--- src/rtl/wb_unit_pkg.sv ---
// Shared CPU definitions for the write-back stage: load-width encodings,
// the return-address register index and the MEM/WB pipeline register layout.
package wb_unit_pkg;

  typedef enum logic [1:0] {
    LB_WORD  = 2'b00,
    LB_SBYTE = 2'b01,
    LB_UBYTE = 2'b10,
    LB_SHALF = 2'b11
  } load_byte_e;

  localparam int unsigned RA_IDX = 31;

  typedef struct packed {
    logic        valid;
    logic [31:0] alu_result;
    logic [31:0] mem_data;
    logic [31:0] pc_addr;
    logic [4:0]  rw;
    logic        reg_wr;
    logic        mem_to_reg;
    logic        overflow;
    logic        jal;
    logic [1:0]  load_byte;
  } mem_wb_t;

endpackage

--- src/rtl/wb_unit_load_align.sv ---
// Little-endian load alignment: picks the addressed byte/halfword out of a
// memory word and zero- or sign-extends it to 32 bits.
module load_align
  import wb_unit_pkg::*;
(
  input  logic [31:0] word,
  input  logic [1:0]  addr,
  input  logic [1:0]  load_byte,
  output logic [31:0] value
);

  logic [7:0]  byte_sel;
  logic [15:0] half_sel;

  assign byte_sel = word[{addr, 3'b000} +: 8];
  // Halfword loads ignore addr[0]; misaligned halves fold to the aligned one.
  assign half_sel = addr[1] ? word[31:16] : word[15:0];

  always_comb begin
    // NOTE: value gets a default before the case so no path leaves it unassigned (no latch).
    value = word;
    case (load_byte_e'(load_byte))
      LB_WORD:  value = word;
      LB_SBYTE: value = {{24{byte_sel[7]}}, byte_sel};
      LB_UBYTE: value = {24'h0, byte_sel};
      LB_SHALF: value = {{16{half_sel[15]}}, half_sel};
      default:  value = word;
    endcase
  end

endmodule

--- src/rtl/wb_unit.sv ---
// MEM/WB pipeline register plus write-back mux: produces register-file write
// data/address/enable and counts retired instructions.
module wb_unit
  import wb_unit_pkg::*;
#(
  parameter int unsigned CNT_W  = 32,
  parameter int unsigned RA_REG = RA_IDX
) (
  input  logic             clk,
  input  logic             rst_n,
  input  logic             stall,
  input  logic             flush,
  input  logic             valid_Mem,
  input  logic [31:0]      ALUResult_Mem,
  input  logic [31:0]      MemData_Mem,
  input  logic [31:0]      PC_Addr_Mem,
  input  logic [4:0]       Rw_Mem,
  input  logic             RegWr_Mem,
  input  logic             MemToReg_Mem,
  input  logic             OverFlow_Mem,
  input  logic             Jal_Mem,
  input  logic [1:0]       LoadByte_Mem,
  output logic [31:0]      busW,
  output logic [4:0]       Rw_Wr,
  output logic             RegWr_Wr,
  output logic             OverFlow_Wr,
  output logic             Jal_Wr,
  output logic             valid_Wr,
  output logic [CNT_W-1:0] retire_cnt
);

  localparam logic [4:0] RA_ADDR = 5'(RA_REG);

  mem_wb_t mem_d;
  mem_wb_t wb_q;
  logic [31:0] load_value;

  assign mem_d = '{
    valid:      valid_Mem,
    alu_result: ALUResult_Mem,
    mem_data:   MemData_Mem,
    pc_addr:    PC_Addr_Mem,
    rw:         Rw_Mem,
    reg_wr:     RegWr_Mem,
    mem_to_reg: MemToReg_Mem,
    overflow:   OverFlow_Mem,
    jal:        Jal_Mem,
    load_byte:  LoadByte_Mem
  };

  // Reset beats flush, flush beats stall: a flushed slot becomes an all-zero bubble.
  always_ff @(posedge clk) begin
    // NOTE: sequential state uses non-blocking assignments so every register samples pre-edge values.
    if (!rst_n)      wb_q <= '0;
    else if (flush)  wb_q <= '0;
    else if (!stall) wb_q <= mem_d;
  end

  // Counts the instruction leaving WB; overflowed instructions still retire.
  always_ff @(posedge clk) begin
    if (!rst_n)                   retire_cnt <= '0;
    else if (wb_q.valid && !stall) retire_cnt <= retire_cnt + CNT_W'(1);
  end

  load_align u_load_align (
    .word      (wb_q.mem_data),
    .addr      (wb_q.alu_result[1:0]),
    .load_byte (wb_q.load_byte),
    .value     (load_value)
  );

  always_comb begin
    busW = wb_q.alu_result;
    if (wb_q.jal)             busW = wb_q.pc_addr + 32'd4;
    else if (wb_q.mem_to_reg) busW = load_value;
  end

  assign Rw_Wr       = wb_q.jal ? RA_ADDR : wb_q.rw;
  assign RegWr_Wr    = wb_q.valid & wb_q.reg_wr & (Rw_Wr != 5'd0);
  assign OverFlow_Wr = wb_q.overflow;
  assign Jal_Wr      = wb_q.jal;
  assign valid_Wr    = wb_q.valid;

endmodule

--- config.mk ---
export PLATFORM = ihp-sg13g2
export DESIGN_NAME = wb_unit
export DESIGN_NICKNAME = d
export VERILOG_FILES = /design/src/rtl/wb_unit_pkg.sv /design/src/rtl/wb_unit_load_align.sv /design/src/rtl/wb_unit.sv
export SDC_FILE = /design/constraint.sdc
export NUM_CORES = 1
export LEC_CHECK = 0
export BUFFER_PORTS_ARGS = -buffer_cell sg13g2_buf_4
export CAP_MARGIN = 10
export CORE_MARGIN = 18
export CORE_UTILIZATION = 60
export CTS_CLUSTER_DIAMETER = 200
export CTS_CLUSTER_SIZE = 6
export DETAILED_ROUTE_END_ITERATION = 6
export GPL_ROUTABILITY_DRIVEN = 0
export PLACE_DENSITY_LB_ADDON = 0.15
export SLEW_MARGIN = 10
export SYNTH_ARGS = -nofsm -noshare
export SYNTH_HDL_FRONTEND = slang
export SYNTH_SLANG_ARGS = --single-unit
--- constraint.sdc ---
create_clock -name clk -period 2.05 [get_ports clk]
set_input_delay 0.1025 -clock clk [delete_from_list [all_inputs] [get_ports clk]]
set_output_delay 0.1025 -clock clk [all_outputs]
set_load 0.01 [all_outputs]
* Word level (Yosys, flattened, before mapping)
Cells that the tools add are included.
** Cells by class
- Equal/unequal tests :: 3
- Reductions and logical operators :: 5
- Shift operators :: 1
- Add/sub/neg operators :: 2
- Bitwise operators :: 3
- Mux-type cells :: 5
** Operators with widths (count)
- $pmux W32 S4 :: 1
- $mux W32 :: 2
- $add A32 B1 Y32 const B :: 1
- $add A32 B3 Y32 const B :: 1
- $shiftx A32 B6 Y8 :: 1
- $mux W16 :: 1
- $mux W5 :: 1
- $reduce_bool A5 Y1 :: 1
- $eq A2 B2 Y1 const B :: 2
- $and A1 B1 Y1 :: 2
- $eq A2 B1 Y1 const B :: 1
- $logic_not A2 Y1 :: 1
- $reduce_or A2 Y1 :: 1
- $logic_and A1 B1 Y1 :: 1
- $logic_not A1 Y1 :: 1
- $not A1 Y1 :: 1
** Word-level totals
- Input bits :: 112
- Word-level logic and storage cells :: 30
- Flip-flop bits (word level) :: 140

* Depth between registers and ports, before layout
Gate-level depths: netlist (run 1).
- Depth after elaboration :: 4
- Mapped depth :: 8

* Modules after synthesis
Synthesis (run 1) repeated with hierarchy kept, for this count alone.
** Unflattened totals
- Cell total of the unflattened synthesis :: 971
- Area, all modules :: 14796.1 sq um
** By module, submodules not included
- wb_unit :: seq. area each 6858.4 sq um, area each 13577.2 sq um, instances 1, cells an instance 843
- load_align :: seq. area each 0.0 sq um, area each 1219.0 sq um, instances 1, cells an instance 128

* Worst setup path before layout (run 1)
OpenSTA, ideal clock, no wires.
- Path kind :: register to output
- Start :: register wb_q[21] (netlist bit)
- End :: output busW[29]
- Slack :: 0.800 ns
- Required time :: 1.947 ns
- Cell stages (with the launch flop) :: 9
- Arrival :: 1.148 ns
- Cell sequence :: dfrbpq_1 -> buf_8 -> nand4_1 -> buf_4 -> or3_1 -> buf_4 -> nor4_2 -> xor2_1 -> a21o_1
** On the way
- Longest elaborated chain between the ends :: 2
** RTL lines
- from (decl) :: RTL line wb_unit.sv:35 : mem_wb_t wb_q;
- from (signal assigned) :: RTL line wb_unit.sv:56 : else if (!stall) wb_q <= mem_d;
- $add A32 B3 Y32 :: RTL line wb_unit.sv:74 : if (wb_q.jal) busW = wb_q.pc_addr + 32'd4;
- $mux W32 :: RTL line wb_unit.sv:74
- to (decl) :: RTL line wb_unit.sv:23 : output logic [31:0] busW,
Every way passes these cells.

* Worst setup path after layout (run 1)
- Start :: register wb_q[76] (netlist bit)
- End :: output busW[2]
** On the way
- Longest elaborated chain between the ends :: 4
** RTL lines
- $shiftx A32 B6 Y8 or $mux W16 (tied branches) :: RTL line wb_unit_load_align.sv:15, wb_unit_load_align.sv:17
- $pmux W32 S4 (*) :: RTL line wb_unit_load_align.sv:22 : case (load_byte_e'(load_byte))
- $mux W32 (*) :: RTL line wb_unit.sv:75 : else if (wb_q.mem_to_reg) busW = load_value;
- $mux W32 (*) :: RTL line wb_unit.sv:74
Every way passes the cells marked *; elsewhere a longest branch is shown, timed or not.

==> qor.csv, run 1 <==
stage;metric;value;unit
global_route;grt_max_degree;17;
timing;finalCritPeriodShare;94.8;%
global_route;antenna_found_initial;0;
critical_path;critPathCapture;busW[2];
floorplanning;die_h;192;µm
floorplanning;tap_cells;0;
drt;antenna_left;0;
timing;min_period;1940;ps
critical_path;path_class;register to output pin;
drt;wirelength;41400;µm
final_layout;antenna_cells;0;
floorplanning;placementRows;41;
critical_path;crit_start;wb_q[76]$_SDFFE_PP0N_;
critical_path;r2r_slack;520;ps
critical_path;arrival;1840;ps
drt;avgViaCountPerCell;6.06;
final_layout;fin_nets;1570;
critical_path;worstPathRequired;1950;ps
critical_path;worstReg2RegEnd;retire_cnt[16]$_SDFFE_PN0P_;
final_layout;stdcell_count;1468;
clock_tree;cts_buffer_depth;3;
timing;max_freq;514;MHz
placed_design;port_buffers;184;
timing;worst_slew_pin_slew;474;ps
timing;drv_fanout;1;
global_route;first_global_vias;8580;
critical_path;crit_path_max_fanout;8;
power_and_ir_drop;switching_share;17.4;%
critical_path;slowest_stage;dfrbpq_1;
placed_design;dp_cells;1289;
floorplanning;core_area;24100;µm²
final_layout;drive_gt1_share;17.0;%
critical_path;r2r-start;valid_Wr$_SDFFE_PP0N_;
critical_path;end_kind;output pin;
floorplanning;dieArea;36900;µm²
critical_path;reg2reg_depth;5;
synth;synth_warnings;1;
floorplanning;die_w;192;µm
timing;drv_slew;0;
clock_tree;cts_buffers;49;
final_layout;syn_to_final_growth;48.0;%
drt;drc;0;
clock_tree;clk_latency;370;ps
power_and_ir_drop;p_comb_share;8.3;%
global_route;grt_pass1_wl;61600;µm
synth;ys_ff_latch;140;
critical_path;cp-start-kind;register;
synth;synth_seq_area_share;46.9;%
critical_path;cp_cell_sequence;buf_1, buf_1, nand3b_1, nand3_1, a22oi_1, a21o_1, o21ai_1, buf_4;
power_and_ir_drop;irDropWorstVdd;4.00;mV
placed_design;place_hpwl;27500;µm
final_layout;final.fill_count;710;
clock_tree;cts_tree;built;
timing;grt_setup_unrepaired;yes;
timing;setup_viol_count_final;0;
power_and_ir_drop;p_leak;369;nW
global_route;overflow;0;
power_and_ir_drop;p_sw;1.36;mW
clock_tree;path_clk_slew;30;ps
final_layout;final_cell_mix;buf_4, nand2_1, a21oi_1, dfrbpq_1, tiehi;
synth;synthCells;966;
drt;wire_per_inst;28.2;µm
power_and_ir_drop;internal-power;6.47;mW
synth;yosysTopAreaCell;dfrbpq_1;
clock_tree;htree_levels;5;
final_layout;layout_commonest_cell;buf_4;
drt;vias;8889;
outcome;violations;max-fanout violations;
outcome;status;complete, but fails checks;
drt;dr.pass1.iters;5;
power_and_ir_drop;p_seq_share;48.8;%
power_and_ir_drop;powerDensity;362;nW/µm²
drt;initialDrtViolationCount;730;
synth;synth_top_area_share;46.9;%
run;cap_viol_max_count;0;
timing;final-hold-violation-count;0;
timing;fin_tns_setup;0;ps
synth;netlist_area;14600;µm²
floorplanning;initial_core_util;60.7;%
power_and_ir_drop;p_clk_share;42.9;%
timing;finClkSkew;4.11;ps
clock_tree;cts.sinks;140;
synth;synth.area.top_cells;dfrbpq_1, a21oi_1, nand2_1;
timing;relSlewSlack;81.1;%
synth;ys_types;34;
critical_path;critical_path.most_common_cell;buf_1;
floorplanning;ioPinCount;185;
synth;avgSynthCellArea;15.1;µm²
global_route;gr-usage-all-layers;14.7;%
clock_tree;cts_root_buf;buf_8;
hold_path;hold_path.class;input port to register;
critical_path;slowest_delay;270;ps
==> stage by stage <==
stage	power (mW)	setup WS, ps	util, %	cell area, µm²	hold slack [ps]
finish	7.83	106	89.8	21600	46.4
global route	8.03	-8.15	89.8	21600	32.9
CTS	7.77	71.9	89.4	21500	42.1
detailed placement	4.33	486	75.4	18200	283
global placement	4.32	515	75.4	18200	284
floorplan	4.08	800	-	15600	217
==> cell type report <==
cell class	instances	area [µm²]	share of cell area, %
Multi-Input combinational cell	718	6910	31.9
Sequential cell	140	6860	31.7
Timing Repair Buffer	388	5170	23.9
Clock buffer	49	1500	6.95
Tie cell	140	1020	4.70
Inverter	21	114	0.528
Clock inverter	12	65.3	0.302
==> state kept, by name, indices dropped and copies added (netlist names) <==
signal	cells
valid_Wr	1
OverFlow_Wr	1
retire_cnt	32
Jal_Wr	1
wb_q	105
==> cells by family (layout without fill, tap and decap cells) <==
| family | after synthesis | in the layout | share of synthesized area, % |
|---|---|---|---|
| other | 1 | 140 | 0.0496 |
| xor gates and xnor gates | 50 | 50 | 4.96 |
| muxes | 6 | 6 | 0.881 |
| and+or+nand+nor | 428 | 428 | 25.4 |
| buffers and inverters | 107 | 470 | 5.97 |
| DFF | 140 | 140 | 46.9 |
| AOI/OAI and AO/OA | 234 | 234 | 15.8 |
==> synthesized netlist by cell type <==
| cell type | count |
|---|---|
| nor2b_1 | 6 |
| buf_8 | 5 |
| dfrbpq_1 | 140 |
| or4_1 | 1 |
| nor2_1 | 39 |
| nand2_1 | 160 |
| and3_1 | 4 |
| tiehi | 1 |
| xor2_1 | 26 |
| nand3b_1 | 4 |
| buf_1 | 67 |
| a22oi_1 | 6 |
| buf_2 | 9 |
| xnor2_1 | 24 |
| nand2_2 | 1 |
| nand3_1 | 24 |
| inv_1 | 21 |
| a21oi_1 | 141 |
| and2_1 | 7 |
| mux4_1 | 1 |
| o21ai_1 | 45 |
| buf_4 | 5 |
| nor4_1 | 16 |
| nand4_1 | 16 |
| nor4_2 | 3 |
| nor3_1 | 12 |
| a221oi_1 | 14 |
| mux2_1 | 5 |
| a21o_1 | 28 |
| nor3_2 | 2 |
| or2_1 | 10 |
| and4_1 | 6 |
| or3_1 | 5 |
| nand2b_1 | 112 |
==> worst max-delay path: cells and delay by family, from the launching register on <==
| family | cells | cell delay [ps] |
|---|---|---|
| buffers and inverters | 3 | 470 |
| and+or+nand+nor | 2 | 390 |
| AOI/OAI and AO/OA | 3 | 340 |
| DFF | 1 | 270 |
==> metal layers <==
metal	track usage, %	vias to the layer above	part of all wire, %	wire length (µm)
Metal5	0	-	0.34	142
Metal4	1.71	17	9.1	3760
Metal3	19.6	539	38	15600
Metal2	40.2	4093	53	21900
Metal1	-	4240	-	-
==> worst min path at each step <==
stage	from	end	slack [ps]	cells after the start
4_1_cts	stall	retire_cnt[0]$_SDFFE_PN0P_	40	4
3_3_place_gp	PC_Addr_Mem[20]	wb_q[31]$_SDFFE_PP0N_	280	3
3_5_place_dp	Rw_Mem[1]	wb_q[7]$_SDFFE_PP0N_	280	3
2_1_floorplan	Jal_Mem	Jal_Wr$_SDFFE_PP0N_	220	2
5_1_grt	stall	retire_cnt[0]$_SDFFE_PN0P_	30	4
6_report	stall	retire_cnt[0]$_SDFFE_PN0P_	50	4
==> power by group through the flow <==
| stage | logic (mW) | clock network [mW] | registers (mW) |
|---|---|---|---|
| finish | 0.650 | 3.36 | 3.82 |
| global route | 0.694 | 3.51 | 3.83 |
| CTS | 0.616 | 3.34 | 3.82 |
| detailed placement | 0.477 | 0 | 3.85 |
| global placement | 0.472 | 0 | 3.85 |
| floorplan | 0.247 | 0 | 3.83 |
==> what timing repair did <==
action                                  in CTS  in global routing
setup buffers                                0                  8
hold endpoints to repair                   110                  0
endpoints found under the setup margin       0                 16
hold buffers                               110                  0
gates resized for setup                      0                  5
Note: power is estimated with default switching activity, not from simulation.
==> run 2, diff against run 1 <==
Settings changed: PLACE_DENSITY from default to 0.92, PLACE_DENSITY_LB_ADDON 0.15 to default.
==> run 2 against run 1 <==
Compared with the run above: the flow still finishes with violations (max-fanout violations); final cell count is 0.41% higher; setup slack lost 93 ps; die area unchanged; register-to-register slack lost 160 ps; sequential power is essentially flat; worst hold slack better by 58 ps.
==> qor.csv, run 2 (synthesis results as in run 1) <==
stage;metric;value;unit
critical_path;slowest_stage;and4_1;
final_layout;antenna_cells;0;
final_layout;top_register;wb_q;
clock_tree;htree_levels;5;
power_and_ir_drop;p_comb_share;8.6;%
clock_tree;cts_buffers;49;
final_layout;fin_area;21700;µm²
final_layout;syn_to_final_growth;48.2;%
drt;wire_per_inst;35.2;µm
floorplanning;placementRows;41;
timing;relSlewSlack;81.0;%
global_route;metal2_usage;46.5;%
timing;drv_fanout;1;
drt;initialDrtViolationCount;1572;
global_route;grt_pass1_wl;70400;µm
floorplanning;initial_core_util;60.7;%
clock_tree;cts_root_buf;buf_8;
final_layout;drive_gt1_share;16.9;%
timing;fin_tns_setup;0;ps
floorplanning;core_area;24100;µm²
drt;avgViaCountPerCell;6.89;
power_and_ir_drop;p_sw;1.51;mW
power_and_ir_drop;irDropWorstVdd;4.22;mV
drt;vias;10200;
final_layout;largest_reg_flops;105;
timing;drv_slew;0;
drt;wirelength;51900;µm
floorplanning;dieArea;36900;µm²
floorplanning;die_h;192;µm
critical_path;arrival;1930;ps
power_and_ir_drop;switching_share;18.9;%
placed_design;place_hpwl;27500;µm
critical_path;slowest_delay;270;ps
placed_design;post_dp_cell_area;18200;µm²
global_route;grt_max_degree;17;
power_and_ir_drop;powerDensity;369;nW/µm²
critical_path;end_kind;output pin;
clock_tree;cts_tree;built;
final_layout;fin_nets;1576;
critical_path;worstPathRequired;1950;ps
placed_design;port_buffers;184;
global_route;use_metal4;3.09;%
drt;antenna_left;0;
critical_path;path_buf_inv;3;
power_and_ir_drop;p_seq_share;47.9;%
timing;setup_viol_count_final;0;
drt;dr.pass1.iters;5;
power_and_ir_drop;internal-power;6.47;mW
final_layout;layout_commonest_cell;buf_4;
critical_path;cp_cell_sequence;and4_1, nand3_1, buf_4, buf_1, nor4_1, xor2_1, a21o_1, buf_4;
hold_path;hold_path.class;input port to register;
critical_path;critPathTopFamily;simple AND/OR/NAND/NOR gates;
timing;final-hold-violation-count;0;
global_route;gr-usage-all-layers;17.2;%
final_layout;reg.largest.list;wb_q x105, retire_cnt x32;
global_route;overflow;0;
clock_tree;clk_latency;380;ps
clock_tree;path_clk_slew;30;ps
floorplanning;tap_cells;0;
critical_path;cp-start-kind;register;
global_route;first_global_vias;9090;
global_route;grt-busiest-layer;Metal2;
drt;drc;0;
final_layout;final_cell_mix;buf_4, nand2_1, a21oi_1, tiehi, dfrbpq_1;
global_route;use_metal3;22.2;%
outcome;status;complete, but fails checks;
clock_tree;cts.sinks;140;
critical_path;crit_path_max_fanout;8;
critical_path;critical_path.most_common_cell;buf_4;
timing;min_period;2040;ps
power_and_ir_drop;p_clk_share;43.5;%
timing;holdWs;104;ps
timing;worst_slew_pin_slew;477;ps
floorplanning;ioPinCount;185;
timing;finalCritPeriodShare;99.4;%
critical_path;path_class;register to output pin;
timing;max_freq;491;MHz
floorplanning;die_w;192;µm
run;cap_viol_max_count;0;
outcome;violations;max-fanout violations;
global_route;antenna_found_initial;0;
timing;finClkSkew;8.37;ps
power_and_ir_drop;p_leak;393;nW
clock_tree;cts_buffer_depth;3;
run 2: cell types whose count changed in the layout (fill, tap and decap cells not counted), sizes merged:
| cell | previous run | this run |
|---|---|---|
| dlygate4sd3 | 110 | 109 |
| buf | 327 | 334 |
run 2: timing repair:
item | CTS | global route
endpoints found under the hold margin | 111 | 0
setup endpoints to repair | 0 | 18
hold buffers | 109 | 0
setup buffers | 0 | 12
resized for setup | 0 | 5
run 2: final timing paths:
| kind | from | to | slack [ps] | cells after the start |
|---|---|---|---|---|
| max reg2reg | valid_Wr$_SDFFE_PP0N_ | retire_cnt[19]$_SDFFE_PN0P_ | 360 | 5 |
| min | stall | wb_q[5]$_SDFFE_PP0N_ | 100 | 4 |
| min reg2reg | wb_q[11]$_SDFFE_PP0N_ | wb_q[11]$_SDFFE_PP0N_ | 300 | 2 |
| max | wb_q[23]$_SDFFE_PP0N_ | busW[20] | 10 | 8 |
run 2: layout make-up:
cell class	instances	area, µm²
clock buffers	49	1500
clock inverters	12	65.3
fillers	585	2430
inverters	21	114
multi-input cells	718	6910
flip-flops and latches	140	6860
tie cells	140	1020
repair buffers	394	5210
run 2: metal layers:
| layer | part of all wire [%] | wire [µm] | vias to the layer above |
|---|---|---|---|
| Metal1 | - | - | 4249 |
| Metal2 | 47 | 24600 | 4812 |
| Metal3 | 36 | 18800 | 1046 |
| Metal4 | 16 | 8260 | 44 |
| Metal5 | 0.43 | 224 | - |
run 2: power groups by stage:
stage	logic (mW)	clock network, mW	registers (mW)
after floorplan	0.247	0	3.83
after global placement	0.472	0	3.85
after detailed placement	0.480	0	3.85
after CTS	0.623	3.35	3.82
after global routing	0.725	3.58	3.83
final	0.685	3.48	3.82
run 2: tightest hold or removal path: stages:
cell and delay (ps):
buf_4 80, buf_1 130, nand2_1 70, a21oi_1 60
run 2: per-stage QoR:
stage | power, mW | utilization, % | setup slack [ps] | instances
finish | 7.99 | 89.9 | 12.9 | 1474
global route | 8.13 | 89.9 | -73.1 | 1474
CTS | 7.80 | 89.4 | 2.78 | 1462
detailed placement | 4.33 | 75.5 | 456 | 1292
global placement | 4.32 | 75.5 | 467 | 1292
floorplan | 4.08 | - | 800 | 1105
==> run 3, diff against run 2 <==
Settings changed: CORE_UTILIZATION 60 to 30, PLACE_DENSITY 0.92 to 0.53, SYNTH_HIERARCHICAL from default to 1.
==> run 3 against run 2 <==
Compared with the run above: the run still ends with max-fanout violations unresolved; flip-flop and latch count is the same; largest power group unchanged; first-iteration DRC count shrank 76%; clock power shrank 3%; non-clock buffer count shrank 5; die area grew 80%; critical path depth is the same; count of clock-buffer cells in the layout is the same; register-to-register slack gained 170 ps.
==> qor.csv, run 3 <==
stage;metric;value;unit
final_layout;layout_commonest_cell;buf_4;
floorplanning;die_w;258;µm
floorplanning;initial_core_util;30.4;%
placed_design;place_ws;423;ps
floorplanning;die_h;258;µm
synth;avgSynthCellArea;15.2;µm²
synth;ys_ff_latch;140;
timing;drv_fanout;1;
synth;synthCells;971;
critical_path;cp-start-kind;register;
power_and_ir_drop;p_leak;1830;nW
floorplanning;dieArea;66600;µm²
power_and_ir_drop;p_comb_share;8.1;%
global_route;grt_max_degree;17;
power_and_ir_drop;power;7.82;mW
clock_tree;clk_latency;370;ps
power_and_ir_drop;internal-power;6.48;mW
placed_design;port_buffers;184;
global_route;grt_pass1_wl;58400;µm
final_layout;final.fill_count;2955;
synth;synth.area.top_cells;dfrbpq_1, a21oi_1, nand2_1;
timing;relSlewSlack;82.7;%
critical_path;path_buf_inv;3;
floorplanning;tap_cells;0;
critical_path;slowest_stage;or4_2;
clock_tree;cts_buffers;49;
global_route;grt-busiest-layer;Metal2;
outcome;violations;max-fanout violations;
timing;max_freq;517;MHz
clock_tree;path_clk_slew;20;ps
drt;initialDrtViolationCount;372;
clock_tree;cts_buffer_depth;3;
critical_path;path_class;register to output pin;
global_route;first_global_vias;8442;
clock_tree;cts_root_buf;buf_8;
placed_design;place_hpwl;31200;µm
floorplanning;placementRows;58;
drt;wirelength;38700;µm
floorplanning;core_area;48600;µm²
final_layout;largest_reg_flops;105;
timing;finalCritPeriodShare;94.4;%
synth;synth_commonest_cells;nand2_1, a21oi_1, dfrbpq_1;
clock_tree;htree_levels;5;
critical_path;critical_path.most_common_cell;buf_4;
critical_path;crit_path_max_fanout;8;
hold_path;hold_path.class;input port to register;
timing;drv_slew;0;
critical_path;worstPathRequired;1950;ps
timing;final-hold-violation-count;0;
timing;holdWs;60.1;ps
synth;synth_most_common_cell;nand2_1;
power_and_ir_drop;irDropWorstVdd;8.95;mV
drt;dr.pass1.iters;4;
final_layout;antenna_cells;0;
final_layout;drive_gt1_share;16.8;%
clock_tree;cts.sinks;140;
clock_tree;cts_tree;built;
final_layout;fin_nets;1586;
critical_path;critPathTopFamily;simple AND/OR/NAND/NOR gates;
drt;drc;0;
drt;antenna_left;0;
drt;wire_per_inst;26.1;µm
synth;yosysTopAreaCell;dfrbpq_1;
timing;worst_slew_pin_slew;434;ps
synth;synth_warnings;4;
critical_path;slowest_delay;280;ps
synth;netlist_area;14800;µm²
final_layout;top_register;wb_q;
global_route;use_metal4;0.176;%
final_layout;stdcell_count;1484;
critical_path;cp_cell_sequence;nand4_1, buf_4, or4_2, buf_1, nor4_1, xnor2_1, a21oi_1, buf_4;
timing;finalWorstSetupSlack;115;ps
run;cap_viol_max_count;0;
synth;ys_types;35;
timing;setup_viol_count_final;0;
synth;synth_ff_type;dfrbpq_1;
global_route;metal2_usage;18.4;%
power_and_ir_drop;p_seq_share;48.9;%
power_and_ir_drop;p_clk_share;43.0;%
global_route;use_metal3;12.9;%
critical_path;arrival;1830;ps
global_route;overflow;0;
floorplanning;ioPinCount;185;
placed_design;post_dp_cell_area;18500;µm²
synth;synth_seq_area_share;46.4;%
drt;avgViaCountPerCell;5.24;
global_route;antenna_found_initial;0;
timing;min_period;1930;ps
timing;finClkSkew;3.58;ps
global_route;gr-usage-all-layers;7.75;%
critical_path;end_kind;output pin;
timing;fin_tns_setup;0;ps
power_and_ir_drop;p_sw;1.34;mW
final_layout;fin_area;21800;µm²
final_layout;final_cell_mix;buf_4, nand2_1, a21oi_1, tiehi, dfrbpq_1;
power_and_ir_drop;powerDensity;358;nW/µm²
synth;synth_top_area_share;46.4;%
placed_design;dp_cells;1313;
drt;vias;7781;
outcome;status;complete, but fails checks;
final_layout;post-route-util;44.9;%
final_layout;syn_to_final_growth;47.6;%
power_and_ir_drop;switching_share;17.1;%
final_layout;reg.largest.list;wb_q x105, retire_cnt x32;
[run 3: cell count changes after synthesis, sizes merged, moves of 12 or more]
cell | before | now
a221oi | 14 | 0
xnor2 | 24 | 44
and2 | 7 | 35
a21o | 28 | 0
mux2 | 5 | 35
o21ai | 45 | 16
xor2 | 26 | 14
[run 3: final timing paths]
kind / startpoint / endpoint / slack (ps) / cells past startpoint
min: stall / OverFlow_Wr$_SDFFE_PP0N_ / 60 / 4
max reg2reg: retire_cnt[3]$_SDFFE_PN0P_ / retire_cnt[25]$_SDFFE_PN0P_ / 530 / 6
max: wb_q[13]$_SDFFE_PP0N_ / busW[21] / 120 / 8
min reg2reg: wb_q[82]$_SDFFE_PP0N_ / wb_q[82]$_SDFFE_PP0N_ / 290 / 2
[run 3: timing repair]
| item | 4_1_cts | 5_1_grt |
|---|---|---|
| resized for setup | 0 | 4 |
| setup buffers | 0 | 2 |
| endpoints found under the hold margin | 108 | 0 |
| endpoints found under the setup margin | 0 | 15 |
| hold buffers | 108 | 0 |
[run 3: power by group through the flow]
stage               logic [mW]  clock network (mW)  registers, mW
finish                   0.635                3.36           3.82
CTS                      0.638                3.42           3.82
floorplan                0.252                   0           3.83
global placement         0.506                   0           3.85
global route             0.698                3.57           3.83
detailed placement       0.504                   0           3.85
[run 3: layout make-up]
cell class              count  area (µm²)  area share (%)
inverters                  29         158           0.723
clock buffers              49        1500            6.89
flip-flops and latches    140        6860            31.4
multi-input cells         725        7070            32.4
tie cells                 140        1020            4.65
clock inverters            12        65.3           0.299
repair buffers            389        5160            23.6
[run 3: worst register-to-register path: cells and delay by family (launching register included)]
family,cells,stage delay [ps]
buffers and inverters,1,220
xor gates and xnor gates,1,120
and+or+nand+nor,4,850
DFF,1,230
[run 3: cells by family (layout without fill, tap and decap cells)]
logic type | Yosys count | in the layout | synth area share [%]
compound gates | 174 | 174 | 10.8
xor+xnor | 58 | 58 | 5.69
buf+inv | 105 | 479 | 5.79
flops | 140 | 140 | 46.4
mux | 36 | 36 | 4.55
other cells | 1 | 140 | 0.0491
simple gates | 457 | 457 | 26.8
[run 3: metal layers]
layer   routed length (µm)  vias up
Metal5                  48        -
Metal4                 799        4
Metal3               17600      106
Metal2               20200     3465
Metal1                   -     4206
